<file path="src/rtl/mfp_uart_rx_fifo.sv">
// mfp_uart_rx_fifo
// 8N1 UART receiver feeding a first-word-fall-through byte FIFO. It sits in
// front of the SREC parser and absorbs bursts while downstream stalls.
// Framing and overflow problems are reported as sticky flags.
//
// Ports:
//   HCLK        system clock, rising edge
//   HRESET      synchronous active-high reset
//   UART_RX     asynchronous serial line, idle high
//   out_data    byte at the FIFO head (registered)
//   out_valid   FIFO not empty (registered)
//   out_ready   consumer takes out_data this cycle
//   fifo_count  current occupancy (registered)
//   frame_err   sticky: a stop bit was sampled low
//   overflow    sticky: a good byte was dropped because the FIFO was full
//   clear_err   clears both sticky flags
module mfp_uart_rx_fifo #(
    parameter int CLK_FREQ   = 50000000,
    parameter int BAUD       = 115200,
    parameter int FIFO_DEPTH = 16
) (
    input  logic                          HCLK,
    input  logic                          HRESET,
    input  logic                          UART_RX,
    output logic [7:0]                    out_data,
    output logic                          out_valid,
    input  logic                          out_ready,
    output logic [$clog2(FIFO_DEPTH):0]   fifo_count,
    output logic                          frame_err,
    output logic                          overflow,
    input  logic                          clear_err
);

    localparam int CLKS_PER_BIT = CLK_FREQ / BAUD;
    localparam int CW           = $clog2(CLKS_PER_BIT);
    localparam int AW           = $clog2(FIFO_DEPTH);

    localparam logic [CW-1:0] BIT_LAST  = CW'(CLKS_PER_BIT - 1);
    localparam logic [CW-1:0] HALF_LAST = CW'(CLKS_PER_BIT / 2 - 1);
    localparam logic [CW-1:0] CNT_ONE   = CW'(1);
    localparam logic [CW-1:0] CNT_ZERO  = CW'(0);
    localparam logic [AW-1:0] PTR_ONE   = AW'(1);
    localparam logic [AW:0]   OCC_ONE   = (AW+1)'(1);
    localparam logic [AW:0]   OCC_FULL  = (AW+1)'(FIFO_DEPTH);

    typedef enum logic [1:0] {
        ST_IDLE  = 2'd0,
        ST_START = 2'd1,
        ST_DATA  = 2'd2,
        ST_STOP  = 2'd3
    } state_t;

    // Synchronizer and receive FSM state
    logic          sync1_r;
    logic          rx_sync_r;
    logic          rx_prev_r;
    state_t        state_r;
    state_t        state_nxt_s;
    logic [CW-1:0] cnt_r;
    logic [CW-1:0] cnt_nxt_s;
    logic [2:0]    bit_r;
    logic [2:0]    bit_nxt_s;
    logic [7:0]    shift_r;
    logic [7:0]    shift_nxt_s;
    logic          push_s;
    logic          frame_evt_s;

    // FIFO state
    logic [7:0]    mem_r [FIFO_DEPTH];
    logic [AW-1:0] wr_ptr_r;
    logic [AW-1:0] rd_ptr_r;
    logic [AW-1:0] next_rd_s;
    logic [AW:0]   count_r;
    logic [AW:0]   count_nxt_s;
    logic          out_valid_r;
    logic [7:0]    out_data_r;
    logic [7:0]    head_nxt_s;
    logic          pop_s;
    logic          full_s;
    logic          do_push_s;
    logic          ovf_evt_s;

    // Error flags
    logic          frame_err_r;
    logic          overflow_r;

    // Two-flop synchronizer plus previous-sample register for edge detection
    always_ff @(posedge HCLK) begin
        if (HRESET) begin
            sync1_r   <= 1'b1;
            rx_sync_r <= 1'b1;
            rx_prev_r <= 1'b1;
        end else begin
            sync1_r   <= UART_RX;
            rx_sync_r <= sync1_r;
            rx_prev_r <= rx_sync_r;
        end
    end

    // Receive FSM state register
    always_ff @(posedge HCLK) begin
        if (HRESET) begin
            state_r <= ST_IDLE;
            cnt_r   <= CNT_ZERO;
            bit_r   <= 3'd0;
            shift_r <= 8'd0;
        end else begin
            state_r <= state_nxt_s;
            cnt_r   <= cnt_nxt_s;
            bit_r   <= bit_nxt_s;
            shift_r <= shift_nxt_s;
        end
    end

    // Receive FSM next-state logic; sampling happens at mid-bit
    always_comb begin
        state_nxt_s = state_r;
        cnt_nxt_s   = cnt_r;
        bit_nxt_s   = bit_r;
        shift_nxt_s = shift_r;
        push_s      = 1'b0;
        frame_evt_s = 1'b0;
        case (state_r)
            ST_IDLE: begin
                // Only a true 1->0 transition starts a frame, so a held
                // break level cannot retrigger.
                if (rx_prev_r && !rx_sync_r) begin
                    state_nxt_s = ST_START;
                    cnt_nxt_s   = CNT_ZERO;
                end else begin
                    cnt_nxt_s   = CNT_ZERO;
                end
            end
            ST_START: begin
                if (cnt_r == HALF_LAST) begin
                    cnt_nxt_s = CNT_ZERO;
                    bit_nxt_s = 3'd0;
                    if (!rx_sync_r) begin
                        state_nxt_s = ST_DATA;
                    end else begin
                        // Line went back high before mid-start: a glitch.
                        state_nxt_s = ST_IDLE;
                    end
                end else begin
                    cnt_nxt_s = cnt_r + CNT_ONE;
                end
            end
            ST_DATA: begin
                if (cnt_r == BIT_LAST) begin
                    cnt_nxt_s   = CNT_ZERO;
                    shift_nxt_s = {rx_sync_r, shift_r[7:1]};
                    if (bit_r == 3'd7) begin
                        state_nxt_s = ST_STOP;
                        bit_nxt_s   = 3'd0;
                    end else begin
                        bit_nxt_s   = bit_r + 3'd1;
                    end
                end else begin
                    cnt_nxt_s = cnt_r + CNT_ONE;
                end
            end
            ST_STOP: begin
                if (cnt_r == BIT_LAST) begin
                    cnt_nxt_s   = CNT_ZERO;
                    state_nxt_s = ST_IDLE;
                    if (rx_sync_r) begin
                        push_s      = 1'b1;
                    end else begin
                        frame_evt_s = 1'b1;
                    end
                end else begin
                    cnt_nxt_s = cnt_r + CNT_ONE;
                end
            end
            default: begin
                state_nxt_s = ST_IDLE;
                cnt_nxt_s   = CNT_ZERO;
                bit_nxt_s   = 3'd0;
            end
        endcase
    end

    assign pop_s     = out_valid_r & out_ready;
    assign full_s    = (count_r == OCC_FULL);
    // A full FIFO still accepts a byte when the head leaves in the same cycle.
    assign do_push_s = push_s & (~full_s | pop_s);
    assign ovf_evt_s = push_s & full_s & ~pop_s;

    // FIFO next occupancy and next head value
    always_comb begin
        case ({do_push_s, pop_s})
            2'b10:   count_nxt_s = count_r + OCC_ONE;
            2'b01:   count_nxt_s = count_r - OCC_ONE;
            default: count_nxt_s = count_r;
        endcase
        if (pop_s) begin
            next_rd_s = rd_ptr_r + PTR_ONE;
        end else begin
            next_rd_s = rd_ptr_r;
        end
        // The new head is the byte being written whenever it lands exactly
        // where the read pointer will point (FIFO empty after this edge
        // otherwise); out_data is registered so this must be forwarded.
        if (do_push_s && (next_rd_s == wr_ptr_r)) begin
            head_nxt_s = shift_r;
        end else begin
            head_nxt_s = mem_r[next_rd_s];
        end
    end

    // FIFO storage write port
    always_ff @(posedge HCLK) begin
        if (do_push_s) begin
            mem_r[wr_ptr_r] <= shift_r;
        end
    end

    // FIFO pointers, occupancy and registered head outputs
    always_ff @(posedge HCLK) begin
        if (HRESET) begin
            wr_ptr_r    <= '0;
            rd_ptr_r    <= '0;
            count_r     <= '0;
            out_valid_r <= 1'b0;
            out_data_r  <= 8'd0;
        end else begin
            if (do_push_s) begin
                wr_ptr_r <= wr_ptr_r + PTR_ONE;
            end
            rd_ptr_r    <= next_rd_s;
            count_r     <= count_nxt_s;
            out_valid_r <= (count_nxt_s != '0);
            out_data_r  <= head_nxt_s;
        end
    end

    // Sticky error flags; a new event beats a simultaneous clear
    always_ff @(posedge HCLK) begin
        if (HRESET) begin
            frame_err_r <= 1'b0;
            overflow_r  <= 1'b0;
        end else begin
            if (frame_evt_s) begin
                frame_err_r <= 1'b1;
            end else if (clear_err) begin
                frame_err_r <= 1'b0;
            end
            if (ovf_evt_s) begin
                overflow_r <= 1'b1;
            end else if (clear_err) begin
                overflow_r <= 1'b0;
            end
        end
    end

    assign out_data   = out_data_r;
    assign out_valid  = out_valid_r;
    assign fifo_count = count_r;
    assign frame_err  = frame_err_r;
    assign overflow   = overflow_r;

endmodule

</file>
<file path="config.mk">
export PLATFORM = asap7
export DESIGN_NAME = mfp_uart_rx_fifo
export DESIGN_NICKNAME = d
export VERILOG_FILES = /design/src/rtl/mfp_uart_rx_fifo.sv
export SDC_FILE = /design/constraint.sdc
export NUM_CORES = 1
export LEC_CHECK = 0
export ABC_AREA = 1
export BUFFER_PORTS_ARGS = -buffer_cell BUFx2_ASAP7_75t_R
export CORE_MARGIN = 1
export CORE_UTILIZATION = 53
export CORNER = BC
export CTS_CLUSTER_DIAMETER = 25
export DETAILED_ROUTE_END_ITERATION = 7
export PLACE_DENSITY = 0.71
export SKIP_CTS_REPAIR_TIMING = 1
export SLEW_MARGIN = 30
export SYNTH_ARGS = -nofsm -noshare
export SYNTH_HDL_FRONTEND = slang
export SYNTH_SLANG_ARGS = --single-unit
</file>
<file path="constraint.sdc">
# times in ps, capacitances in fF
create_clock -name HCLK -period 325 [get_ports HCLK]
set_input_delay 32.5 -clock HCLK [delete_from_list [all_inputs] [get_ports HCLK]]
set_output_delay 32.5 -clock HCLK [all_outputs]
set_load 0.5 [all_outputs]
</file>
<file path="asap7_excerpts/config.mk">
# Excerpt of asap7/config.mk
# The design's config.mk overrides what is set with ?=.
export DONT_USE_CELLS          = *x1p*_ASAP7* *xp*_ASAP7*
export DONT_USE_CELLS          += SDF* ICG*
export MIN_ROUTING_LAYER       ?= M2
export MIN_CLK_ROUTING_LAYER   ?= M4
export MAX_ROUTING_LAYER       ?= M7
</file>
<file path="asap7_excerpts/tech.lef">
# Excerpt of asap7/lef/asap7_tech_1x_201209.lef
LAYER M2
  TYPE ROUTING ;
  DIRECTION HORIZONTAL ;
  WIDTH 0.018 ;
  PITCH 0.045 0.036 ;
END M2
LAYER M3
  TYPE ROUTING ;
  DIRECTION VERTICAL ;
  PITCH 0.036 ;
  WIDTH 0.018 ;
END M3
LAYER M4
  TYPE ROUTING ;
  DIRECTION HORIZONTAL ;
  PITCH 0.048 ;
  WIDTH 0.024 ;
END M4
LAYER M5
  TYPE ROUTING ;
  DIRECTION VERTICAL ;
  PITCH 0.048 ;
  WIDTH 0.024 ;
END M5
LAYER M6
  TYPE ROUTING ;
  DIRECTION HORIZONTAL ;
  PITCH 0.064 ;
  WIDTH 0.032 ;
END M6
LAYER M7
  TYPE ROUTING ;
  DIRECTION VERTICAL ;
  PITCH 0.064 ;
  WIDTH 0.032 ;
  TYPE ROUTING ;
  DIRECTION VERTICAL ;
END M7
# Excerpt of asap7/lef/asap7sc7p5t_28_R_1x_220121a.lef
SITE asap7sc7p5t
  CLASS CORE ;
  SIZE 0.054 BY 0.270 ;
END asap7sc7p5t
</file>
<file path="asap7_excerpts/setRC.tcl">
# Excerpt of asap7/setRC.tcl
# Resistance in kohm and capacitance in fF, per um of wire. Final timing uses extracted values instead.
set_layer_rc -layer M2 -resistance 4.62311E-02 -capacitance 1.84542E-01
set_layer_rc -layer M3 -resistance 3.63251E-02 -capacitance 1.53955E-01
set_layer_rc -layer M4 -resistance 2.03083E-02 -capacitance 1.89434E-01
set_layer_rc -layer M5 -resistance 1.93005E-02 -capacitance 1.71593E-01
set_layer_rc -layer M6 -resistance 1.18619E-02 -capacitance 1.76146E-01
set_layer_rc -layer M7 -resistance 1.25311E-02 -capacitance 1.47030E-01
set_wire_rc -signal -resistance 3.23151E-02 -capacitance 1.73323E-01
set_wire_rc -clock -resistance 5.13971E-02 -capacitance 1.44549E-01
</file>
<file path="asap7_excerpts/cells.lib">
/* Parts of the Liberty data used for synthesis and timing (excerpt, values as in the source).
   Cells: for some kinds of gate, the type with the most total area after synthesis. It also covers
   part of the worst setup path after synthesis. Some of that path's arcs have their delay table,
   with only the index points near the path's slews and loads. Of an arc's conditions, only those
   that set its delay on the path are kept. Units and nominal conditions, the same in each file, are
   given once. Other cells, attributes and tables are omitted. */
/* asap7/lib/NLDM/asap7sc7p5t_AO_RVT_FF_nldm_211120.lib.gz */
library (asap7sc7p5t_AO_RVT_FF_nldm_211120) {
  delay_model : table_lookup;
  capacitive_load_unit (1,ff);
  leakage_power_unit : "1pW";
  time_unit : "1ps";
  voltage_unit : "1V";
  nom_temperature : 0;
  nom_voltage : 0.77;
  operating_conditions (PVT_0P77V_0C) {
    process : 1;
    temperature : 0;
    voltage : 0.77;
  }
  lu_table_template (delay_template_7x7_x1) {
    variable_1 : input_net_transition;
    variable_2 : total_output_net_capacitance;
  }
  cell (AO21x1_ASAP7_75t_R) {
    area : 0.08748;
    leakage_power () {
      value : 82.0151;
    }
    pin (Y) {
      direction : output;
      function : "(A1 * A2) + (B)";
    }
    pin (A1) {
      direction : input;
      capacitance : 0.620008;
      rise_capacitance : 0.620008;
      fall_capacitance : 0.611597;
    }
    pin (A2) {
      direction : input;
      capacitance : 0.634173;
      rise_capacitance : 0.634173;
      fall_capacitance : 0.634001;
    }
    pin (B) {
      direction : input;
      capacitance : 0.634463;
      rise_capacitance : 0.626818;
      fall_capacitance : 0.634463;
    }
  }
  cell (AOI21x1_ASAP7_75t_R) {
    area : 0.11664;
    pin (Y) {
      direction : output;
      function : "(!A1 * !B) + (!A2 * !B)";
      timing () {
        related_pin : "B";
        timing_sense : negative_unate;
        timing_type : combinational;
        when : "(A1 * !A2)";
        cell_rise (delay_template_7x7_x1) {
          index_1 ("5, 10, 20");
          index_2 ("0.72, 1.44, 2.88");
          values ( \
            "7.57425, 9.47029, 13.229", \
            "9.04459, 10.9626, 14.6989", \
            "11.4443, 13.8547, 17.8818" \
          );
        }
      }
    }
    pin (A1) {
      direction : input;
      capacitance : 1.23979;
      rise_capacitance : 1.22328;
      fall_capacitance : 1.23979;
    }
    pin (A2) {
      direction : input;
      capacitance : 1.08977;
      rise_capacitance : 1.08884;
      fall_capacitance : 1.08977;
    }
    pin (B) {
      direction : input;
      capacitance : 1.24162;
      rise_capacitance : 1.24162;
      fall_capacitance : 1.23913;
    }
  }
}
/* asap7/lib/NLDM/asap7sc7p5t_INVBUF_RVT_FF_nldm_220122.lib.gz */
library (asap7sc7p5t_INVBUF_RVT_FF_nldm_211120) {
  lu_table_template (delay_template_7x7_x1) {
    variable_1 : input_net_transition;
    variable_2 : total_output_net_capacitance;
  }
  cell (INVx4_ASAP7_75t_R) {
    area : 0.08748;
    pin (Y) {
      direction : output;
      function : "!A";
      timing () {
        related_pin : "A";
        timing_sense : negative_unate;
        timing_type : combinational;
        cell_fall (delay_template_7x7_x1) {
          index_1 ("20, 40, 80");
          index_2 ("2.88, 5.76");
          values ( \
            "7.1301, 9.94438", \
            "8.92144, 12.7233", \
            "11.0377, 16.0549" \
          );
        }
      }
    }
    pin (A) {
      direction : input;
      capacitance : 2.5933;
      rise_capacitance : 2.5933;
      fall_capacitance : 2.58961;
    }
  }
}
/* asap7/lib/NLDM/asap7sc7p5t_OA_RVT_FF_nldm_211120.lib.gz */
library (asap7sc7p5t_OA_RVT_FF_nldm_211120) {
  lu_table_template (delay_template_7x7_x1) {
    variable_1 : input_net_transition;
    variable_2 : total_output_net_capacitance;
  }
  cell (OAI21x1_ASAP7_75t_R) {
    area : 0.11664;
    leakage_power () {
      value : 91.5746;
    }
    pin (Y) {
      direction : output;
      function : "(!A1 * !A2) + (!B)";
      timing () {
        related_pin : "A1";
        timing_sense : negative_unate;
        timing_type : combinational;
        cell_fall (delay_template_7x7_x1) {
          index_1 ("5, 10, 20");
          index_2 ("0.72, 1.44");
          values ( \
            "5.76011, 7.29546", \
            "6.50992, 8.20331", \
            "7.56468, 9.48916" \
          );
        }
      }
    }
    pin (A1) {
      direction : input;
      capacitance : 1.23921;
      rise_capacitance : 1.23921;
      fall_capacitance : 1.22492;
    }
    pin (A2) {
      direction : input;
      capacitance : 1.07892;
      rise_capacitance : 1.07761;
      fall_capacitance : 1.07892;
    }
    pin (B) {
      direction : input;
      capacitance : 1.37889;
      rise_capacitance : 1.37827;
      fall_capacitance : 1.37889;
    }
  }
}
/* asap7/lib/NLDM/asap7sc7p5t_SIMPLE_RVT_FF_nldm_211120.lib.gz */
library (asap7sc7p5t_SIMPLE_RVT_FF_nldm_250407) {
  lu_table_template (delay_template_7x7) {
    variable_1 : input_net_transition;
    variable_2 : total_output_net_capacitance;
  }
  cell (FAx1_ASAP7_75t_R) {
    area : 0.20412;
    pin (CON) {
      direction : output;
      function : "(!A * !B) + (!A * !CI) + (!B * !CI)";
      timing () {
        related_pin : "CI";
        timing_sense : negative_unate;
        timing_type : combinational;
        when : "(A * !B)";
        cell_fall (delay_template_7x7) {
          index_1 ("10, 20, 40, 80");
          index_2 ("0.72, 1.44, 2.88, 5.76, 11.52");
          values ( \
            "12.4386, 15.5025, 21.48, 33.2613, 56.6808", \
            "15.3452, 18.5059, 24.4997, 36.3204, 59.7828", \
            "19.2568, 23.4233, 30.4684, 42.4802, 65.9482", \
            "24.2047, 29.6151, 38.8998, 53.9053, 78.3794" \
          );
        }
      }
    }
    pin (SN) {
      direction : output;
      function : "(A * B * !CI) + (A * !B * CI) + (!A * B * CI) + (!A * !B * !CI)";
    }
    pin (A) {
      direction : input;
      capacitance : 2.04328;
      rise_capacitance : 2.04328;
      fall_capacitance : 2.0414;
    }
    pin (B) {
      direction : input;
      capacitance : 2.24198;
      rise_capacitance : 2.23871;
      fall_capacitance : 2.24198;
    }
    pin (CI) {
      direction : input;
      capacitance : 1.65129;
      rise_capacitance : 1.64904;
      fall_capacitance : 1.65129;
    }
  }
  cell (NAND2x1_ASAP7_75t_R) {
    area : 0.08748;
    cell_leakage_power : 73.0228;
    leakage_power () {
      value : 73.0228;
    }
    pin (Y) {
      direction : output;
      function : "(!A) + (!B)";
    }
    pin (A) {
      direction : input;
      capacitance : 1.07898;
      rise_capacitance : 1.07898;
      fall_capacitance : 1.04531;
    }
    pin (B) {
      direction : input;
      capacitance : 1.08055;
      rise_capacitance : 1.07894;
      fall_capacitance : 1.08055;
    }
  }
  cell (NAND2x2_ASAP7_75t_R) {
    area : 0.1458;
    pin (Y) {
      direction : output;
      function : "(!A) + (!B)";
      timing () {
        related_pin : "B";
        timing_sense : negative_unate;
        timing_type : combinational;
        cell_rise (delay_template_7x7) {
          index_1 ("10, 20");
          index_2 ("2.88, 5.76");
          values ( \
            "10.0419, 14.0515", \
            "12.9648, 17.418" \
          );
        }
      }
    }
    pin (A) {
      direction : input;
      capacitance : 2.09909;
      rise_capacitance : 2.09909;
      fall_capacitance : 2.03619;
    }
    pin (B) {
      direction : input;
      capacitance : 2.22176;
      rise_capacitance : 2.21795;
      fall_capacitance : 2.22176;
    }
  }
  cell (NOR2x1_ASAP7_75t_R) {
    area : 0.08748;
    cell_leakage_power : 45.8729;
    leakage_power () {
      value : 45.8729;
    }
    pin (Y) {
      direction : output;
      function : "(!A * !B)";
    }
    pin (A) {
      direction : input;
      capacitance : 1.08944;
      rise_capacitance : 1.05275;
      fall_capacitance : 1.08944;
    }
    pin (B) {
      direction : input;
      capacitance : 1.10419;
      rise_capacitance : 1.10419;
      fall_capacitance : 1.10223;
    }
  }
}
/* asap7/lib/NLDM/asap7sc7p5t_SEQ_RVT_FF_nldm_220123.lib */
library (asap7sc7p5t_SEQ_RVT_FF_nldm_220123) {
  cell (DFFHQNx1_ASAP7_75t_R) {
    area : 0.2916;
    leakage_power () {
      value : 150.698;
    }
    pin (QN) {
      direction : output;
      function : "IQN";
    }
    pin (CLK) {
      direction : input;
      capacitance : 0.52201;
      rise_capacitance : 0.517449;
      fall_capacitance : 0.52201;
    }
    pin (D) {
      direction : input;
      capacitance : 0.62135;
      rise_capacitance : 0.62135;
      fall_capacitance : 0.619256;
    }
    ff (IQN,IQNN) {
      clocked_on : "CLK";
      next_state : "!D";
    }
  }
}
</file>
Use of the excerpt's cells after synthesis
Instances and area: DFFHQNx1 (count 177, area 51.613 um^2); NOR2x1 (count 170, area 14.872 um^2); AO21x1 (count 160, area 13.997 um^2); NAND2x1 (count 130, area 11.372 um^2); OAI21x1 (count 54, area 6.299 um^2); AOI21x1 (count 41, area 4.782 um^2); NAND2x2 (count 15, area 2.187 um^2); FAx1 (count 2, area 0.408 um^2); INVx4 (count 2, area 0.175 um^2); other types (31) (count 338, area 29.131 um^2); total (count 1089, area 134.836 um^2).

Slew, load and delay along the worst setup path after synthesis
No wires, ideal clock.

Path kind: reg2reg. Clock arrival at the launching flip-flop: 0.0 ps.

Arc by arc: DFFHQNx1 (timing arc CLK to QN, edge in and out rise to rise, input transition 0.0 ps, fanout 4, output load 4.87 fF, arc delay 47.3 ps); INVx4 (timing arc A to Y, edge in and out rise to fall, input transition 37.0 ps, fanout 2, output load 3.31 fF, arc delay 9.2 ps); NAND2x2 (timing arc B to Y, edge in and out fall to rise, input transition 11.6 ps, fanout 2, output load 3.66 fF, arc delay 11.6 ps); NOR2x2 (timing arc B to Y, edge in and out rise to fall, input transition 16.6 ps, fanout 1, output load 2.89 fF, arc delay 10.8 ps); NAND3x2 (timing arc A to Y, edge in and out fall to rise, input transition 13.9 ps, fanout 4, output load 8.95 fF, arc delay 21.0 ps); INVx6 (timing arc A to Y, edge in and out rise to fall, input transition 37.5 ps, fanout 10, output load 6.54 fF, arc delay 10.8 ps); AOI21x1 (timing arc A2 to Y, edge in and out fall to rise, input transition 13.5 ps, fanout 5, output load 7.47 fF, arc delay 26.9 ps); FAx1 (timing arc CI to CON, edge in and out rise to fall, input transition 50.2 ps, fanout 3, output load 3.30 fF, arc delay 34.5 ps); INVx1 (timing arc A to Y, edge in and out fall to rise, input transition 47.1 ps, fanout 1, output load 1.65 fF, arc delay 17.3 ps); FAx1 (timing arc CI to CON, edge in and out rise to fall, input transition 21.1 ps, fanout 1, output load 0.68 fF, arc delay 15.4 ps); INVx1 (timing arc A to Y, edge in and out fall to rise, input transition 26.2 ps, fanout 2, output load 2.28 fF, arc delay 15.6 ps); NOR2x1 (timing arc A to Y, edge in and out rise to fall, input transition 19.8 ps, fanout 1, output load 1.24 fF, arc delay 12.4 ps); AOI21x1 (timing arc B to Y, edge in and out fall to rise, input transition 17.0 ps, fanout 1, output load 0.92 fF, arc delay 11.4 ps); XOR2x2 (timing arc A to Y, edge in and out rise to rise, input transition 13.6 ps, fanout 2, output load 1.80 fF, arc delay 26.6 ps); OAI21x1 (timing arc A1 to Y, edge in and out rise to fall, input transition 10.2 ps, fanout 1, output load 1.05 fF, arc delay 7.3 ps); NAND2x1 (timing arc A to Y, edge in and out fall to rise, input transition 16.4 ps, fanout 1, output load 0.62 fF, arc delay 11.0 ps).

Data arrival time: 288.8 ps. Data required time: 310.0 ps. Slack: 21.2 ps.

==> results summary <==
In this run the core area contains 58 standard-cell rows. The starting density of the core is 0.542. The maximum level of the CTS H-tree is 4. The first detailed-routing pass took 3 iterations.

The TritonCTS buffer count came out at 17. The post-synthesis net count came out at about 1,100. The average cell area after synthesis is 0.124 um2. The power density of the placed cells came out at around 15,000 nW/um2. The gate count after technology mapping came out at around 1,100. The total of max-cap violations is 0.

The actual slew at the worst max-slew pin came out at approximately 100 ps. The warning count from the yosys run is 1. The final setup slack of the worst path is 29.7 ps.

The required time of the critical path came out at roughly 380 ps. The flow ran to the end, and the final reports show no timing, DRC or antenna violations. The sequential element share of the synthesized area is 0.383. For this run, the leading register cell type out of synthesis is DFFHQNx1_ASAP7_75t_R. By count the netlist is led by DFFHQNx1_ASAP7_75t_R, NOR2x1_ASAP7_75t_R, AO21x1_ASAP7_75t_R. Once detailed placement completed, the half-perimeter wirelength came to between 1500 and 2000 um. The net count reported at finish came out at 1,098.

The number of buffers on the longest clock path is 2. The M2 global-route usage came out at 0.232. The setup skew after layout is 6.12 ps. The average wire length per cell after detail routing came out at around 2 um. After synthesis the cells add up to ~130 um2.

The utilization after layout came out at 0.573. The pin count of the biggest net entering global routing came out at 35. For the worst-skew pair, the clock arrives at the later sink with an insertion delay of 66 ps. Summed over all cells, the static leakage comes to 0.0944 uW.

The count of endpoints failing hold in the final timing report came out at 0. The y dimension of the die came out at between 15 and 20 um. The average via count per standard cell came out at a little under 7.

During placement, the flow inserted port buffers numbering 20. The fraction of M3 tracks used by global routing came out at 0.189. The worst setup path is captured at a flop. After layout, the minimum clock period comes to about 300 ps. The most frequently used cell type in the post-synthesis netlist is DFFHQNx1_ASAP7_75t_R. Across every metal layer, demand over resource in global routing totals 0.0940. The number of top-level pins is 21. The async set-or-reset flop fraction in the synthesized netlist came out at 0. The via count of the first global-routing pass came to 7,562. In this run the worst path has a maximum fanout of 10.

The remaining max-slew budget at the tightest pin came out at 0.677. The core region is between 200 and 250 um2. The worst hold path belongs to the class input port to flop. Ranked by total cell area, the synthesized netlist is headed by DFFHQNx1_ASAP7_75t_R, NOR2x1_ASAP7_75t_R, AO21x1_ASAP7_75t_R, NAND2x1_ASAP7_75t_R, OAI21x1_ASAP7_75t_R. The count of final max-slew check failures came out at 0.

The residual DRC count is 0. Counting the fill cells in the layout gives between 1,000 and 1,500. The layer flagged by global routing as most heavily used is M2.

The kind of start point of the critical path is a flop. The global routing usage on M4 is 0.0178. Setup violations remaining at the end of the flow were counted as 0. The count of vias placed by the detailed router came out at approximately 8,500. The area share of the leading cell type in the synthesized netlist is 0.383.

Dividing the final minimum period by the clock period gives 0.909. The flop and latch count out of synthesis came out at roughly 180. The fraction of layout instances using a drive strength above 1 is 0.185. Summed over all instances, the cell type with the most area after synthesis is DFFHQNx1_ASAP7_75t_R. The highest achievable clock rate is 3.39 GHz. The weighted congestion reported at the end of routability-driven placement is between 0.5 and 0.6. The arrival time at the worst endpoint is 349 ps. The final global-route overflow total is 0.

TritonCTS built the clock tree. The count of antenna diodes in the layout came out at 0. The critical path start-end classification is flop to flop. The worst slack at placement came out at roughly 33 ps.

After the first detailed-routing iteration, the DRC count stood at 102. Setup repair after global routing left no endpoint under its margin. The overall die width came out at around 18 um. The number of clock sinks seen by CTS came out at 177. The final setup TNS came out at 0 ps.

Wires add up to approximately 2400 um. The global-route wire length before repair came out at between 3000 and 4000 um. The detail route stage leaves a number of antenna-violating nets equal to 0. The area added between synthesis and finish came out at 5.63%. The root buffer cell chosen for the clock tree is BUFx4_ASAP7_75t_R.

The count of different cell masters after synthesis came out at 40. Across the VDD grid, the largest voltage drop is ~7.1 mV. Clock-pin slew was measured on the worst setup and hold paths at around 18 ps.

The die area came out at between 300 and 400 um2.
## worst max-delay path: stages (launching register included)
cell and delay, ps:
DFFHQNx1_ASAP7_75t_R 54, INVx4_ASAP7_75t_R 10, NAND2x2_ASAP7_75t_R 12, NOR2x2_ASAP7_75t_R 11
NAND3x2_ASAP7_75t_R 21, INVx6_ASAP7_75t_R 11, AOI21x1_ASAP7_75t_R 15, FAx1_ASAP7_75t_R 29
INVx1_ASAP7_75t_R 17, FAx1_ASAP7_75t_R 16, INVx1_ASAP7_75t_R 14, NOR2x1_ASAP7_75t_R 12
AOI21x1_ASAP7_75t_R 11, XOR2x2_ASAP7_75t_R 27, OAI21x1_ASAP7_75t_R 8, NAND2x1_ASAP7_75t_R 13
## path summary, 6_finish.rpt
| kind | to | startpoint | cells after the start | slack (ps) |
|---|---|---|---|---|
| worst max-delay path | out_valid$_SDFF_PP0_ | cnt_r[0]$_SDFF_PP0_ | 15 | 30 |
| worst min-delay path | sync1_r$_SDFF_PP1_ | UART_RX | 4 | 4 |
| worst max register to register | out_valid$_SDFF_PP0_ | cnt_r[0]$_SDFF_PP0_ | 15 | 30 |
| worst min register to register | rx_sync_r$_SDFF_PP1_ | sync1_r$_SDFF_PP1_ | 1 | 33 |
## cells in the final DEF (no fill, tap or decap), types with 3 or more instances in the layout
cell type	instances
NOR2x2_ASAP7_75t_R	3
NOR3x1_ASAP7_75t_R	3
AND3x4_ASAP7_75t_R	4
NAND2x2_ASAP7_75t_R	15
BUFx6f_ASAP7_75t_R	4
INVx2_ASAP7_75t_R	8
BUFx3_ASAP7_75t_R	19
AOI221x1_ASAP7_75t_R	6
AND4x1_ASAP7_75t_R	4
XOR2x2_ASAP7_75t_R	15
NAND2x1_ASAP7_75t_R	130
BUFx2_ASAP7_75t_R	27
OR2x2_ASAP7_75t_R	3
DFFHQNx1_ASAP7_75t_R	177
NOR3x2_ASAP7_75t_R	3
CKINVDCx6p67_ASAP7_75t_R	3
BUFx12_ASAP7_75t_R	3
AO21x2_ASAP7_75t_R	27
AOI21x1_ASAP7_75t_R	41
OA211x2_ASAP7_75t_R	9
OA21x2_ASAP7_75t_R	17
INVx3_ASAP7_75t_R	3
AO21x1_ASAP7_75t_R	160
INVx6_ASAP7_75t_R	3
INVx5_ASAP7_75t_R	3
NAND3x1_ASAP7_75t_R	3
BUFx10_ASAP7_75t_R	16
AND2x2_ASAP7_75t_R	11
AND3x1_ASAP7_75t_R	9
INVx1_ASAP7_75t_R	135
NOR2x1_ASAP7_75t_R	170
OAI21x1_ASAP7_75t_R	54
## flip-flops by register name (all words and copies together), names as in the netlist, 2 cells and up
| signal | flops |
|---|---|
| out_data | 8 |
| wr_ptr_r | 4 |
| mem_r | 128 |
| shift_r | 8 |
| cnt_r | 9 |
| fifo_count | 5 |
| state_r | 2 |
| bit_r | 3 |
| rd_ptr_r | 4 |
## logic make-up after synthesis
family | synth area share
adder cells (fa/ha/maj) | 0.00303
AND/OR/NAND/NOR | 0.260
buffers and inverters | 0.0962
XOR/XNOR | 0.0190
AO/OA/AOI/OAI | 0.239
flip-flops | 0.383
## report_power, final
part           switching, uW  internal [uW]
Sequential              16.4            847
Combinational            343            145
Clock                    351            426
Total                    710           1420
## cell type report
type                    count  area (um2)  share of cell area
clock inverters             9        1.66              0.0117
well taps                 116        3.38              0.0237
repair buffers             48        4.07              0.0286
multi-input cells         699        70.2               0.493
clock buffers              23        4.65              0.0327
flip-flops and latches    177        51.6               0.362
inverters                 148        6.81              0.0478
## metrics by stage
stage	total power, uW	std cells	cell area (um2)	hold slack, ps
floorplan	1340	1089	135	30.4
global placement	1380	1183	136	32.1
detailed placement	1380	1183	136	32.0
CTS	2130	1215	142	-20.8
global route	2180	1220	142	1.83
finish	2130	1220	142	4.36
## layer usage
metal  up-vias  wire length, um
M7           -                0
M6           0                0
M5           0               29
M4          32              184
M3         374             1210
M2        4616             1020
M1        3441                -
(Power assumes the default switching activity.)
